`config.mk`:
```
export PLATFORM = asap7
export DESIGN_NAME = f1_sequencer_flat
export DESIGN_NICKNAME = d
export VERILOG_FILES = /design/src/rtl/f1_sequencer_if.sv /design/src/rtl/f1_sequencer.sv /design/src/flat_wrapper.sv
export SDC_FILE = /design/constraint.sdc
export NUM_CORES = 1
export LEC_CHECK = 0
export BUFFER_PORTS_ARGS = -buffer_cell BUFx2_ASAP7_75t_R
export CELL_PAD_IN_SITES_DETAIL_PLACEMENT = 1
export CELL_PAD_IN_SITES_GLOBAL_PLACEMENT = 1
export CORE_UTILIZATION = 46
export CORNER = TC
export DETAILED_ROUTE_END_ITERATION = 7
export PLACE_DENSITY_LB_ADDON = 0.1
export SLEW_MARGIN = 15
export SYNTH_ARGS = -nofsm -noshare
export SYNTH_HDL_FRONTEND = slang
export SYNTH_SLANG_ARGS = --single-unit
export TNS_END_PERCENT = 100
```
`constraint.sdc`:
```
# times in ps, capacitances in fF
create_clock -name clk -period 420 [get_ports clk]
set_input_delay 42 -clock clk [delete_from_list [all_inputs] [get_ports clk]]
set_output_delay 42 -clock clk [all_outputs]
set_load 3 [all_outputs]
```
`src/rtl/f1_sequencer_if.sv`:
```
// f1_sequencer_if: start button, tick and delay-stage signals of the start-light sequencer
interface f1_sequencer_if;
   logic        tick;
   logic        start;
   logic        time_out;
   logic        trigger;
   logic [15:0] N;
   logic [9:0]  ledr;
   logic        busy;
   modport master (output tick, start, time_out, input trigger, N, ledr, busy);
   modport slave  (input tick, start, time_out, output trigger, N, ledr, busy);
endinterface

```
`src/rtl/f1_sequencer.sv`:
```
// f1_sequencer: lights ten LEDs at a tick-based pace, then holds trigger until the delay stage times out
module f1_sequencer #(
   parameter int STEP_TICKS = 500,
   parameter int N_SHIFT    = 9
) (
   input logic           clk,
   input logic           rst_n,
   f1_sequencer_if.slave io_bus
);
   localparam int TW = (STEP_TICKS > 1) ? $clog2(STEP_TICKS) : 1;
   typedef enum logic [1:0] {IDLE, LIGHTS, HOLD, DONE} state_t;
   state_t        r_state, w_state;
   logic [6:0]    r_lfsr;
   logic [3:0]    r_step, w_step;
   logic [TW-1:0] r_tcnt, w_tcnt;
   logic [15:0]   r_n, w_n;
   logic [9:0]    r_ledr, w_ledr;
   logic          r_trigger, r_busy;
   // free-running x^7+x^6+1 LFSR, sampled on start to pick the hold count
   always_ff @(posedge clk or negedge rst_n)
      if (!rst_n) r_lfsr <= 7'h01;
      else r_lfsr <= {r_lfsr[5:0], r_lfsr[6] ^ r_lfsr[5]};
   // next state, light step, tick counter and latched hold count
   always_comb begin
      w_state = r_state;
      w_step  = r_step;
      w_tcnt  = r_tcnt;
      w_n     = r_n;
      case (r_state)
         IDLE:
            if (io_bus.start) begin
               w_state = LIGHTS;
               w_n     = 16'({9'b0, r_lfsr} << N_SHIFT);
               w_step  = 4'd1;
               w_tcnt  = '0;
            end
         LIGHTS:
            if (io_bus.tick) begin
               if (r_tcnt == TW'(STEP_TICKS - 1)) begin
                  w_tcnt = '0;
                  if (r_step == 4'd10) w_state = HOLD;
                  else w_step = r_step + 4'd1;
               end else w_tcnt = r_tcnt + TW'(1);
            end
         HOLD:
            if (io_bus.time_out) w_state = DONE;
         DONE:
            if (!io_bus.start) w_state = IDLE;
         default: w_state = IDLE;
      endcase
   end
   // light pattern fills from the MSB; computed from the next state so outputs are registered
   always_comb
      w_ledr = (w_state == LIGHTS) ? ~(10'h3FF >> w_step) : (w_state == HOLD) ? 10'h3FF : 10'h000;
   // state and registered Moore outputs
   always_ff @(posedge clk or negedge rst_n)
      if (!rst_n) begin
         r_state   <= IDLE;
         r_step    <= '0;
         r_tcnt    <= '0;
         r_n       <= '0;
         r_ledr    <= '0;
         r_trigger <= 1'b0;
         r_busy    <= 1'b0;
      end else begin
         r_state   <= w_state;
         r_step    <= w_step;
         r_tcnt    <= w_tcnt;
         r_n       <= w_n;
         r_ledr    <= w_ledr;
         r_trigger <= (w_state == HOLD);
         r_busy    <= (w_state == LIGHTS) || (w_state == HOLD);
      end
   assign io_bus.ledr    = r_ledr;
   assign io_bus.trigger = r_trigger;
   assign io_bus.busy    = r_busy;
   assign io_bus.N       = r_n;
endmodule

```
`src/flat_wrapper.sv`:
```
// flat-port wrapper written by rule: the top's interface ports become plain ports
module f1_sequencer_flat 
#(
   parameter int STEP_TICKS = 500,
   parameter int N_SHIFT    = 9
)
  (clk, rst_n, io_bus_tick, io_bus_start, io_bus_time_out, io_bus_trigger, io_bus_N, io_bus_ledr, io_bus_busy);
  f1_sequencer_if io_bus_i ();
  input logic clk;
  input logic rst_n;
  input wire logic [$bits(io_bus_i.tick)-1:0] io_bus_tick;
  input wire logic [$bits(io_bus_i.start)-1:0] io_bus_start;
  input wire logic [$bits(io_bus_i.time_out)-1:0] io_bus_time_out;
  output wire logic [$bits(io_bus_i.trigger)-1:0] io_bus_trigger;
  output wire logic [$bits(io_bus_i.N)-1:0] io_bus_N;
  output wire logic [$bits(io_bus_i.ledr)-1:0] io_bus_ledr;
  output wire logic [$bits(io_bus_i.busy)-1:0] io_bus_busy;
  assign io_bus_i.tick = io_bus_tick;
  assign io_bus_i.start = io_bus_start;
  assign io_bus_i.time_out = io_bus_time_out;
  assign io_bus_trigger = io_bus_i.trigger;
  assign io_bus_N = io_bus_i.N;
  assign io_bus_ledr = io_bus_i.ledr;
  assign io_bus_busy = io_bus_i.busy;
  f1_sequencer #(.STEP_TICKS(STEP_TICKS), .N_SHIFT(N_SHIFT)) u_core (.clk(clk), .rst_n(rst_n), .io_bus(io_bus_i));
endmodule
```
==> impl_metrics.tcl, run 1 <==
set metrics [dict create \
    status "complete, no violations" \
    grt_pass1_vias 1867 \
    fin_crit_ps 361 \
    worst_pin_slew_ps 190 \
    cts.clk_slew.worst_paths_ps 35 \
    switching_share_pct 34.2 \
    cts_resized 0 \
    ys_warn_count 1 \
    yosysSeqAreaShare_pct 52.1 \
    synth-async-reset-ratio_pct 100 \
    cts_root_buf "BUFx2" \
    p_total_mw 0.271 \
    cts-buffers-inserted 5 \
    comb_power_share_pct 28.1 \
    drtPass1Iterations 3 \
    clock_power_share_pct 25.8 \
    powerDensity_nw_per_um2 7760 \
    arrival_ps 398 \
    clock_path_buffers 2 \
    p_int_mw 0.178 \
    synthCells 210 \
    io_buffers 23 \
    io_pins 33 \
    critPathCapture "u_core.io_bus.ledr[6]$_DFF_PN0_" \
    reg2reg_depth 6 \
    num_rows 29 \
    maxCapViolCount 0 \
    critPathLaunchType "flip-flop" \
    fin_tns_setup_ps 0 \
    wl_per_cell_um 1.53 \
    cp_data_required_time_ps 456 \
    cp-end-kind "flip-flop" \
    synth_area_leaders "DFFASRHQNx1, INVx1, NAND2x1, OA21x2, AO21x1" \
    hp-class "in2reg" \
    die_h_um 10.1 \
    finalMaxSlewViolations 0 \
    path_cells "OR5x1 -> OR4x2 -> OR3x1 -> OAI21x1 -> AO21x1 -> OR2x4" \
    cpMaxStageDelayCell "DFFASRHQNx1" \
    grt_start_max_net_pins 42 \
    whs_ps 12.2 \
    grt_overflow_total 0 \
    setup_viol 0 \
    worstSetupPathType "reg2reg" \
    vias_per_cell 5.67 \
    timing.final.crit_share_pct 86.0 \
    r2r_end "u_core.io_bus.ledr[6]$_DFF_PN0_" \
    ant_nets 0 \
    syn_area_um2 29.9 \
    postCtsSetupBuffers 0 \
    vias 1882 \
    dieArea_um2 101 \
    cts.sinks 41 \
    nets 278 \
    fmax_mhz 2770 \
    synthDistinctLibCells 28 \
    antenna_cells 0 \
    ys.flop_type "DFFASRHQNx1" \
    avgSynthCellArea_um2 0.142 \
    area_delta_synth_final_pct 17.0 \
    reg2reg_from "u_core.r_tcnt[7]$_DFFE_PN0P_" \
    placed_area_um2 34.1 \
    drive_above_1_share_pct 25.2 \
    yosysTopAreaCell "DFFASRHQNx1" \
    final_area_um2 34.9 \
    p_seq_share_pct 46.1 \
    gp_congestion 0.523 \
    p_leak_nw 23.8 \
    final_cell_mix "DFFASRHQNx1, TIEHIx1, INVx1" \
    grt_usage_pct 6.51 \
    design.core.area_um2 62.6 \
    clock_skew_ps 6.45 \
    startpoint "u_core.r_tcnt[7]$_DFFE_PN0P_" \
    relSlewSlack_pct 40.6 \
    rsz0062_at_grt "no" \
    reg2reg_slack_ps 59 \
    netlist.area_leader.share_pct 52.1 \
    fp.dieW_um 10.1 \
    h-tree-depth 2 \
    worst_path_largest_cell_delay_ps 79 \
    cts_tree "done" \
    hold_buffers 0 \
    p_sw_mw 0.0928 \
    route.detailed.drc 0 \
    ys_ff_latch 41 \
    hold_violations 0 \
    start_util_pct 47.7 \
    first_iter_violations 28 \
    wirelength_um 509 \
    vdd_drop_max_mv 1.64 \
    worst-path-buf-inv 0 \
    crit_cells 6 \
    critical-path-top-delay-family "simple AND/OR/NAND/NOR gates" \
    clk_latency_ps 54 \
    dp_hpwl_um 399 \
    grt_pass1_wl_um 837 \
    critPathMaxFanout 10 \
]
[logic make-up (layout without fill, tap and decap cells)]
logic type / count (synthesis) / after routing / share of synthesized area, %
compound gates: 37 / 37 / 13.5
xor+xnor: 5 / 5 / 2.69
buf+inv: 56 / 72 / 10.3
flops: 41 / 41 / 52.1
other cells: 2 / 50 / 0.293
simple gates: 69 / 69 / 21.2
[routing by layer]
layer | up-vias | track usage, % | wire length, um
M7 | - | 0 | 0
M6 | 0 | 0 | 0
M5 | 0 | 3.09 | 27
M4 | 21 | 1.87 | 39
M3 | 73 | 14.0 | 259
M2 | 1046 | 12.8 | 182
M1 | 742 | - | -
[registers in the layout, indices dropped and copies added (netlist names)]
register / cells
u_core.io_bus.ledr: 10
u_core.r_tcnt: 9
u_core.io_bus.N: 7
u_core.r_lfsr: 7
u_core.r_step: 4
u_core.r_state: 2
u_core.io_bus.busy: 1
u_core.io_bus.trigger: 1
[power by group through the flow]
stage	Combinational, mW	Sequential [mW]	Clock [mW]
3_5_place_dp	0.0763	0.128	0
6_report	0.0763	0.125	0.0699
2_1_floorplan	0.0618	0.126	0
3_3_place_gp	0.0758	0.127	0
5_1_grt	0.0805	0.126	0.0743
4_1_cts	0.0767	0.125	0.0715
[metrics by stage]
stage / worst slack [ps] / instances / util [%]
after global placement: 72.3 / 324 / 54.5
after detailed placement: 66.7 / 324 / 54.5
final: 58.7 / 332 / 55.8
after floorplan: 86.3 / 258 / -
after global routing: 48.9 / 332 / 55.8
after CTS: 60.5 / 332 / 55.8
[cells in the mapped netlist, types with 2 or more instances]
library cell and n:
DFFASRHQNx1 41, INVx1 40, BUFx2 14, NAND2x1 14, AO21x1 12, OA21x2 11
OR3x1 11, NOR2x1 10, AND2x2 8, OR2x2 7, OR4x1 6, AND3x1 4
OAI21x1 4, AND4x1 3, AND5x1 3, AO221x1 3, OA211x2 3, XNOR2x2 3
AOI21x1 2, BUFx6f 2, XOR2x2 2
[worst min-delay path: cells and delay by family]
| kind | cells | cell delay (ps) |
|---|---|---|
| AOI/OAI and AO/OA | 1 | 11 |
| buffers and inverters | 1 | 14 |
| and+or+nand+nor | 1 | 16 |
[worst min path at each step]
stage               cells past startpoint                               to                  startpoint
floorplan                               0       u_core.r_lfsr[0]$_DFF_PN1_                       rst_n
global placement                        1       u_core.r_lfsr[1]$_DFF_PN0_  u_core.r_lfsr[0]$_DFF_PN1_
detailed placement                      1       u_core.r_lfsr[5]$_DFF_PN0_  u_core.r_lfsr[4]$_DFF_PN0_
CTS                                     3  u_core.io_bus.trigger$_DFF_PN0_             io_bus_time_out
global route                            3  u_core.io_bus.trigger$_DFF_PN0_             io_bus_time_out
finish                                  3  u_core.io_bus.trigger$_DFF_PN0_             io_bus_time_out
[cell type report]
cell class | instances | area, um^2
Clock buffer | 8 | 0.846
Fill cell | 460 | 27.6
Inverter | 40 | 1.75
Multi-Input combinational cell | 111 | 11.2
Sequential cell | 41 | 15.5
Tap cell | 58 | 1.69
Tie cell | 50 | 2.19
Timing Repair Buffer | 24 | 1.76
Power figures use the tool's default switching activity.
==> run 2, diff against run 1 <==
==> constraint.sdc (replaced) <==
# times in ps, capacitances in fF
create_clock -name clk -period 390 [get_ports clk]
set_input_delay 39 -clock clk [delete_from_list [all_inputs] [get_ports clk]]
set_output_delay 39 -clock clk [all_outputs]
set_load 3 [all_outputs]
==> impl_metrics.tcl, run 2 (synthesis gave the netlist of run 1 again) <==
set metrics [dict create \
    cts.clk_slew.worst_paths_ps 36 \
    drtPass1Iterations 4 \
    worst_path_largest_cell_delay_ps 78 \
    cts_resized 0 \
    io_buffers 23 \
    grt_usage_pct 6.34 \
    antenna_cells 0 \
    vias_per_cell 5.67 \
    stdcell_count 332 \
    nets 278 \
    wirelength_um 503 \
    area_delta_synth_final_pct 17.3 \
    wl_per_cell_um 1.52 \
    p_int_mw 0.196 \
    post-route-util_pct 56.0 \
    setup_viol 0 \
    critPathLaunchType "flip-flop" \
    routed-wl-m4_um 34 \
    drive_above_1_share_pct 25.2 \
    cts.sinks 41 \
    vdd_drop_max_mv 1.74 \
    arrival_ps 398 \
    clk_latency_ps 53 \
    setup_ws_ps 30.2 \
    p_total_mw 0.296 \
    io_pins 33 \
    postCtsSetupBuffers 0 \
    largest_reg_flops 10 \
    grt_overflow_total 0 \
    final_cell_mix "DFFASRHQNx1, TIEHIx1, INVx1" \
    fmax_mhz 2780 \
    final_area_um2 35.0 \
    worst_pin_slew_ps 175 \
    num_rows 29 \
    route.detailed.drc 0 \
    h-tree-depth 2 \
    cpMaxStageDelayCell "DFFASRHQNx1" \
    status "complete, no violations" \
    clock_skew_ps 4.37 \
    dieArea_um2 101 \
    highest_layer "M5" \
    hp-class "in2reg" \
    start_util_pct 47.7 \
    cts_root_buf "BUFx2" \
    switching_share_pct 33.8 \
    p_leak_nw 23.9 \
    grt_pass1_vias 1806 \
    finalMaxSlewViolations 0 \
    timing.final.crit_share_pct 92.3 \
    fp.dieW_um 10.1 \
    cts_tree "done" \
    clock_power_share_pct 26.9 \
    grt_pass1_wl_um 820 \
    grt_start_max_net_pins 42 \
    critPathMaxFanout 10 \
    maxCapViolCount 0 \
    place_worst_setup_slack_ps 36.9 \
    gp_congestion 0.528 \
    fillers 458 \
    whs_ps 8.42 \
    design.core.area_um2 62.6 \
    ant_nets 0 \
    worst-path-buf-inv 0 \
    hold_buffers 0 \
    placed_area_um2 34.1 \
    p_seq_share_pct 45.4 \
    cp_data_required_time_ps 428 \
    path_cells "OR5x1 -> OR4x2 -> OR3x1 -> OAI21x1 -> AO21x1 -> OR2x4" \
    die_h_um 10.1 \
    comb_power_share_pct 27.7 \
    dp_hpwl_um 386 \
    hold_violations 0 \
    fin_tns_setup_ps 0 \
    rsz0062_at_grt "no" \
    critical-path-top-delay-family "simple AND/OR/NAND/NOR gates" \
    m3_length_um 261 \
    powerDensity_nw_per_um2 8450 \
    dp.cells 324 \
    worstSetupPathType "reg2reg" \
    routedLengthm2_um 183 \
    vias 1884 \
    p_sw_mw 0.100 \
    clock_path_buffers 2 \
    first_iter_violations 26 \
    cts-buffers-inserted 5 \
    relSlewSlack_pct 45.4 \
    fin_crit_ps 360 \
    cp-end-kind "flip-flop" \
]
## run 2: cell count changes in the layout (fill, tap and decap cells not counted)
cell    before  now
BUFx2       29   28
BUFx10       2    1
BUFx8        0    2
## run 2: worst min-delay path, cell delays in order
cell and delay, ps:
BUFx2 14, OR3x1 16, OAI21x1 12
## run 2: area by class of cell
cell class	count	area (um^2)	share of cell area (%)
tie	50	2.19	6.24
multi-input combinational	111	11.2	31.9
tap	58	1.69	4.83
timing repair buffer	24	1.76	5.04
inverter	40	1.75	5.00
clock buffer	8	0.919	2.62
sequential	41	15.5	44.4
## run 2: path summary, 6_finish.rpt
path / start / end / slack, ps / cells after the start
max: u_core.r_tcnt[7]$_DFFE_PN0P_ / u_core.io_bus.ledr[6]$_DFF_PN0_ / 30 / 6
min: io_bus_time_out / u_core.io_bus.trigger$_DFF_PN0_ / 8 / 3
max reg2reg: u_core.r_tcnt[7]$_DFFE_PN0P_ / u_core.io_bus.ledr[6]$_DFF_PN0_ / 30 / 6
min reg2reg: u_core.r_lfsr[0]$_DFF_PN1_ / u_core.r_lfsr[1]$_DFF_PN0_ / 50 / 1
max in group asynchronous: rst_n / u_core.r_lfsr[0]$_DFF_PN1_ / 302 / 1
min in group asynchronous: rst_n / u_core.r_lfsr[5]$_DFF_PN0_ / 14 / 1
## run 2: per-layer routing
metal / GRT usage [%] / vias to the layer above
M5: 2.66 / 0
M3: 13.6 / 75
M6: 0 / 0
M4: 1.82 / 22
M1: - / 742
M2: 12.9 / 1045
M7: 0 / -
## run 2: power groups by stage
stage | sequential (mW) | combinational (mW) | clock [mW]
6_report | 0.134 | 0.0819 | 0.0797
5_1_grt | 0.136 | 0.0868 | 0.0841
4_1_cts | 0.135 | 0.0825 | 0.0811
3_5_place_dp | 0.138 | 0.0822 | 0
3_3_place_gp | 0.137 | 0.0815 | 0
2_1_floorplan | 0.135 | 0.0665 | 0
==> run 3, diff against run 2 <==
--- a/config.mk
+++ b/config.mk
@@ -5,6 +5,7 @@
 export SDC_FILE = /design/constraint.sdc
 export NUM_CORES = 1
 export LEC_CHECK = 0
+export ABC_AREA = 1
 export BUFFER_PORTS_ARGS = -buffer_cell BUFx2_ASAP7_75t_R
 export CELL_PAD_IN_SITES_DETAIL_PLACEMENT = 1
 export CELL_PAD_IN_SITES_GLOBAL_PLACEMENT = 1
==> impl_metrics.tcl, run 3 <==
set metrics [dict create \
    status "complete, no violations" \
    critPathMaxFanout 10 \
    dp.cells 336 \
    vdd_drop_max_mv 1.64 \
    maxCapViolCount 0 \
    fp.dieW_um 10.2 \
    hold-path-cell-count 3 \
    cts_tree "done" \
    cts.sinks 41 \
    synthCells 216 \
    mostFrequentLayoutCell "INVx1" \
    critPathLaunchType "flip-flop" \
    start_util_pct 47.0 \
    fin_tns_setup_ps 0 \
    ys_top_cells_by_count "INVx1, DFFASRHQNx1, AO21x1, NAND2x1, OAI21x1" \
    reg2reg_depth 8 \
    synth_area_leaders "DFFASRHQNx1, INVx1, OAI21x1, AOI21x1, NOR2x2" \
    yosysMostFrequentCell "INVx1" \
    arrival_ps 360 \
    vias 1860 \
    clock_skew_ps 5.32 \
    cp-end-kind "flip-flop" \
    worst_pin_slew_ps 140 \
    final_cell_mix "INVx1, DFFASRHQNx1, TIEHIx1" \
    dieArea_um2 105 \
    worstSetupPathType "reg2reg" \
    largest_reg_flops 10 \
    ant_nets 0 \
    yosysTopAreaCell "DFFASRHQNx1" \
    cts_root_buf "BUFx2" \
    grt_pass1_vias 1845 \
    p_leak_nw 26.5 \
    drtPass1Iterations 2 \
    finalMaxSlewViolations 0 \
    antenna_cells 0 \
    cts-buffers-inserted 5 \
    wirelength_um 498 \
    grt_start_max_net_pins 28 \
    hold_buffers 4 \
    grt_pass1_wl_um 836 \
    final_area_um2 36.9 \
    ys.flop_type "DFFASRHQNx1" \
    m3_length_um 260 \
    hold_end "u_core.r_tcnt[0]$_DFFE_PN0P_" \
    io_pins 33 \
    area_delta_synth_final_pct 17.9 \
    yosysSeqAreaShare_pct 49.7 \
    r2r_end "u_core.io_bus.ledr[9]$_DFF_PN0_" \
    avgSynthCellArea_um2 0.145 \
    hold_violations 0 \
    clock_path_buffers 2 \
    postCtsSetupBuffers 0 \
    route.detailed.drc 0 \
    design.core.area_um2 66.5 \
    stdcell_count 348 \
    ys_warn_count 1 \
    relSlewSlack_pct 56.3 \
    first_iter_violations 34 \
    clk_latency_ps 55 \
    wl_per_cell_um 1.43 \
    cts_resized 0 \
    dp_hpwl_um 400 \
    fin_crit_ps 325 \
    cp_data_required_time_ps 426 \
    netlist.area_leader.share_pct 49.7 \
    setup_viol 0 \
    min_from "io_bus_tick" \
    synthDistinctLibCells 27 \
    ys_ff_latch 41 \
    gp_congestion 0.538 \
    reg2reg_slack_ps 65 \
    syn_area_um2 31.3 \
    vias_per_cell 5.34 \
    cts.clk_slew.worst_paths_ps 40 \
    hp-class "in2reg" \
    routedLengthm2_um 182 \
    io_buffers 23 \
    grt_usage_pct 6.52 \
    h-tree-depth 2 \
    nets 292 \
    powerDensity_nw_per_um2 7430 \
    timing.final.crit_share_pct 83.2 \
    p_total_mw 0.274 \
    reg2reg_from "u_core.r_tcnt[0]$_DFFE_PN0P_" \
    fmax_mhz 3080 \
    grt_overflow_total 0 \
    routed-wl-m4_um 29 \
    die_h_um 10.2 \
    synth-async-reset-ratio_pct 100 \
    rsz0062_at_grt "no" \
    drive_above_1_share_pct 24.0 \
    placed_area_um2 35.8 \
    num_rows 30 \
    post-route-util_pct 55.4 \
]
[run 3: how the worst max path moves through the flow]
stage                            startpoint                         endpoint  slack [ps]
4_1_cts        u_core.r_tcnt[0]$_DFFE_PN0P_  u_core.io_bus.ledr[9]$_DFF_PN0_          64
5_1_grt        u_core.r_tcnt[0]$_DFFE_PN0P_  u_core.io_bus.ledr[7]$_DFF_PN0_          54
6_report       u_core.r_tcnt[0]$_DFFE_PN0P_  u_core.io_bus.ledr[9]$_DFF_PN0_          65
3_3_place_gp   u_core.r_tcnt[0]$_DFFE_PN0P_  u_core.io_bus.ledr[9]$_DFF_PN0_          75
2_1_floorplan   u_core.r_state[1]$_DFF_PN0_     u_core.r_tcnt[6]$_DFFE_PN0P_         103
3_5_place_dp   u_core.r_tcnt[0]$_DFFE_PN0P_  u_core.io_bus.ledr[9]$_DFF_PN0_          71
[run 3: final cells by class]
class,instances,area (um^2)
Multi-Input combinational cell,108,12.1
Inverter,52,2.33
Clock inverter,2,0.204
Clock buffer,6,0.569
Sequential cell,41,15.5
Tap cell,60,1.75
Fill cell,495,29.6
Timing Repair Buffer,29,2.14
Tie cell,50,2.19
[run 3: report_power, final]
part           internal, mW  total, mW  switching (mW)
Combinational        0.0272     0.0718          0.0446
Sequential            0.112      0.131          0.0195
Clock                0.0269     0.0708          0.0439
[run 3: metrics by stage]
stage	hold slack, ps	worst slack, ps
floorplan	12.3	103
global placement	49.5	74.7
detailed placement	49.7	71.2
CTS	9.23	64.4
global route	9.15	54.0
finish	9.75	65.5
[run 3: layer usage]
layer  global-route usage (%)  part of all wire (%)
M4                       2.48                   5.8
M3                       13.4                    52
M7                          0                     0
M2                       13.1                    37
M6                          0                     0
M5                       2.88                   5.2
[run 3: cells by family (layout without fill, tap and decap cells)]
| logic type | after synthesis | in the layout | synth area share (%) |
|---|---|---|---|
| xor+xnor | 1 | 1 | 0.513 |
| simple gates | 66 | 66 | 24.4 |
| compound gates | 41 | 41 | 13.9 |
| other cells | 2 | 50 | 0.280 |
| buf+inv | 65 | 89 | 11.2 |
| flops | 41 | 41 | 49.7 |
[run 3: worst max-delay path, cell delays in order (launching register included)]
cell         delay (ps)
DFFASRHQNx1          81
NOR2x2               27
NAND2x2              20
NOR2x2               21
NAND3x2              21
OAI21x1              22
NOR2x2               25
AOI21x1              57
NAND3x1              29
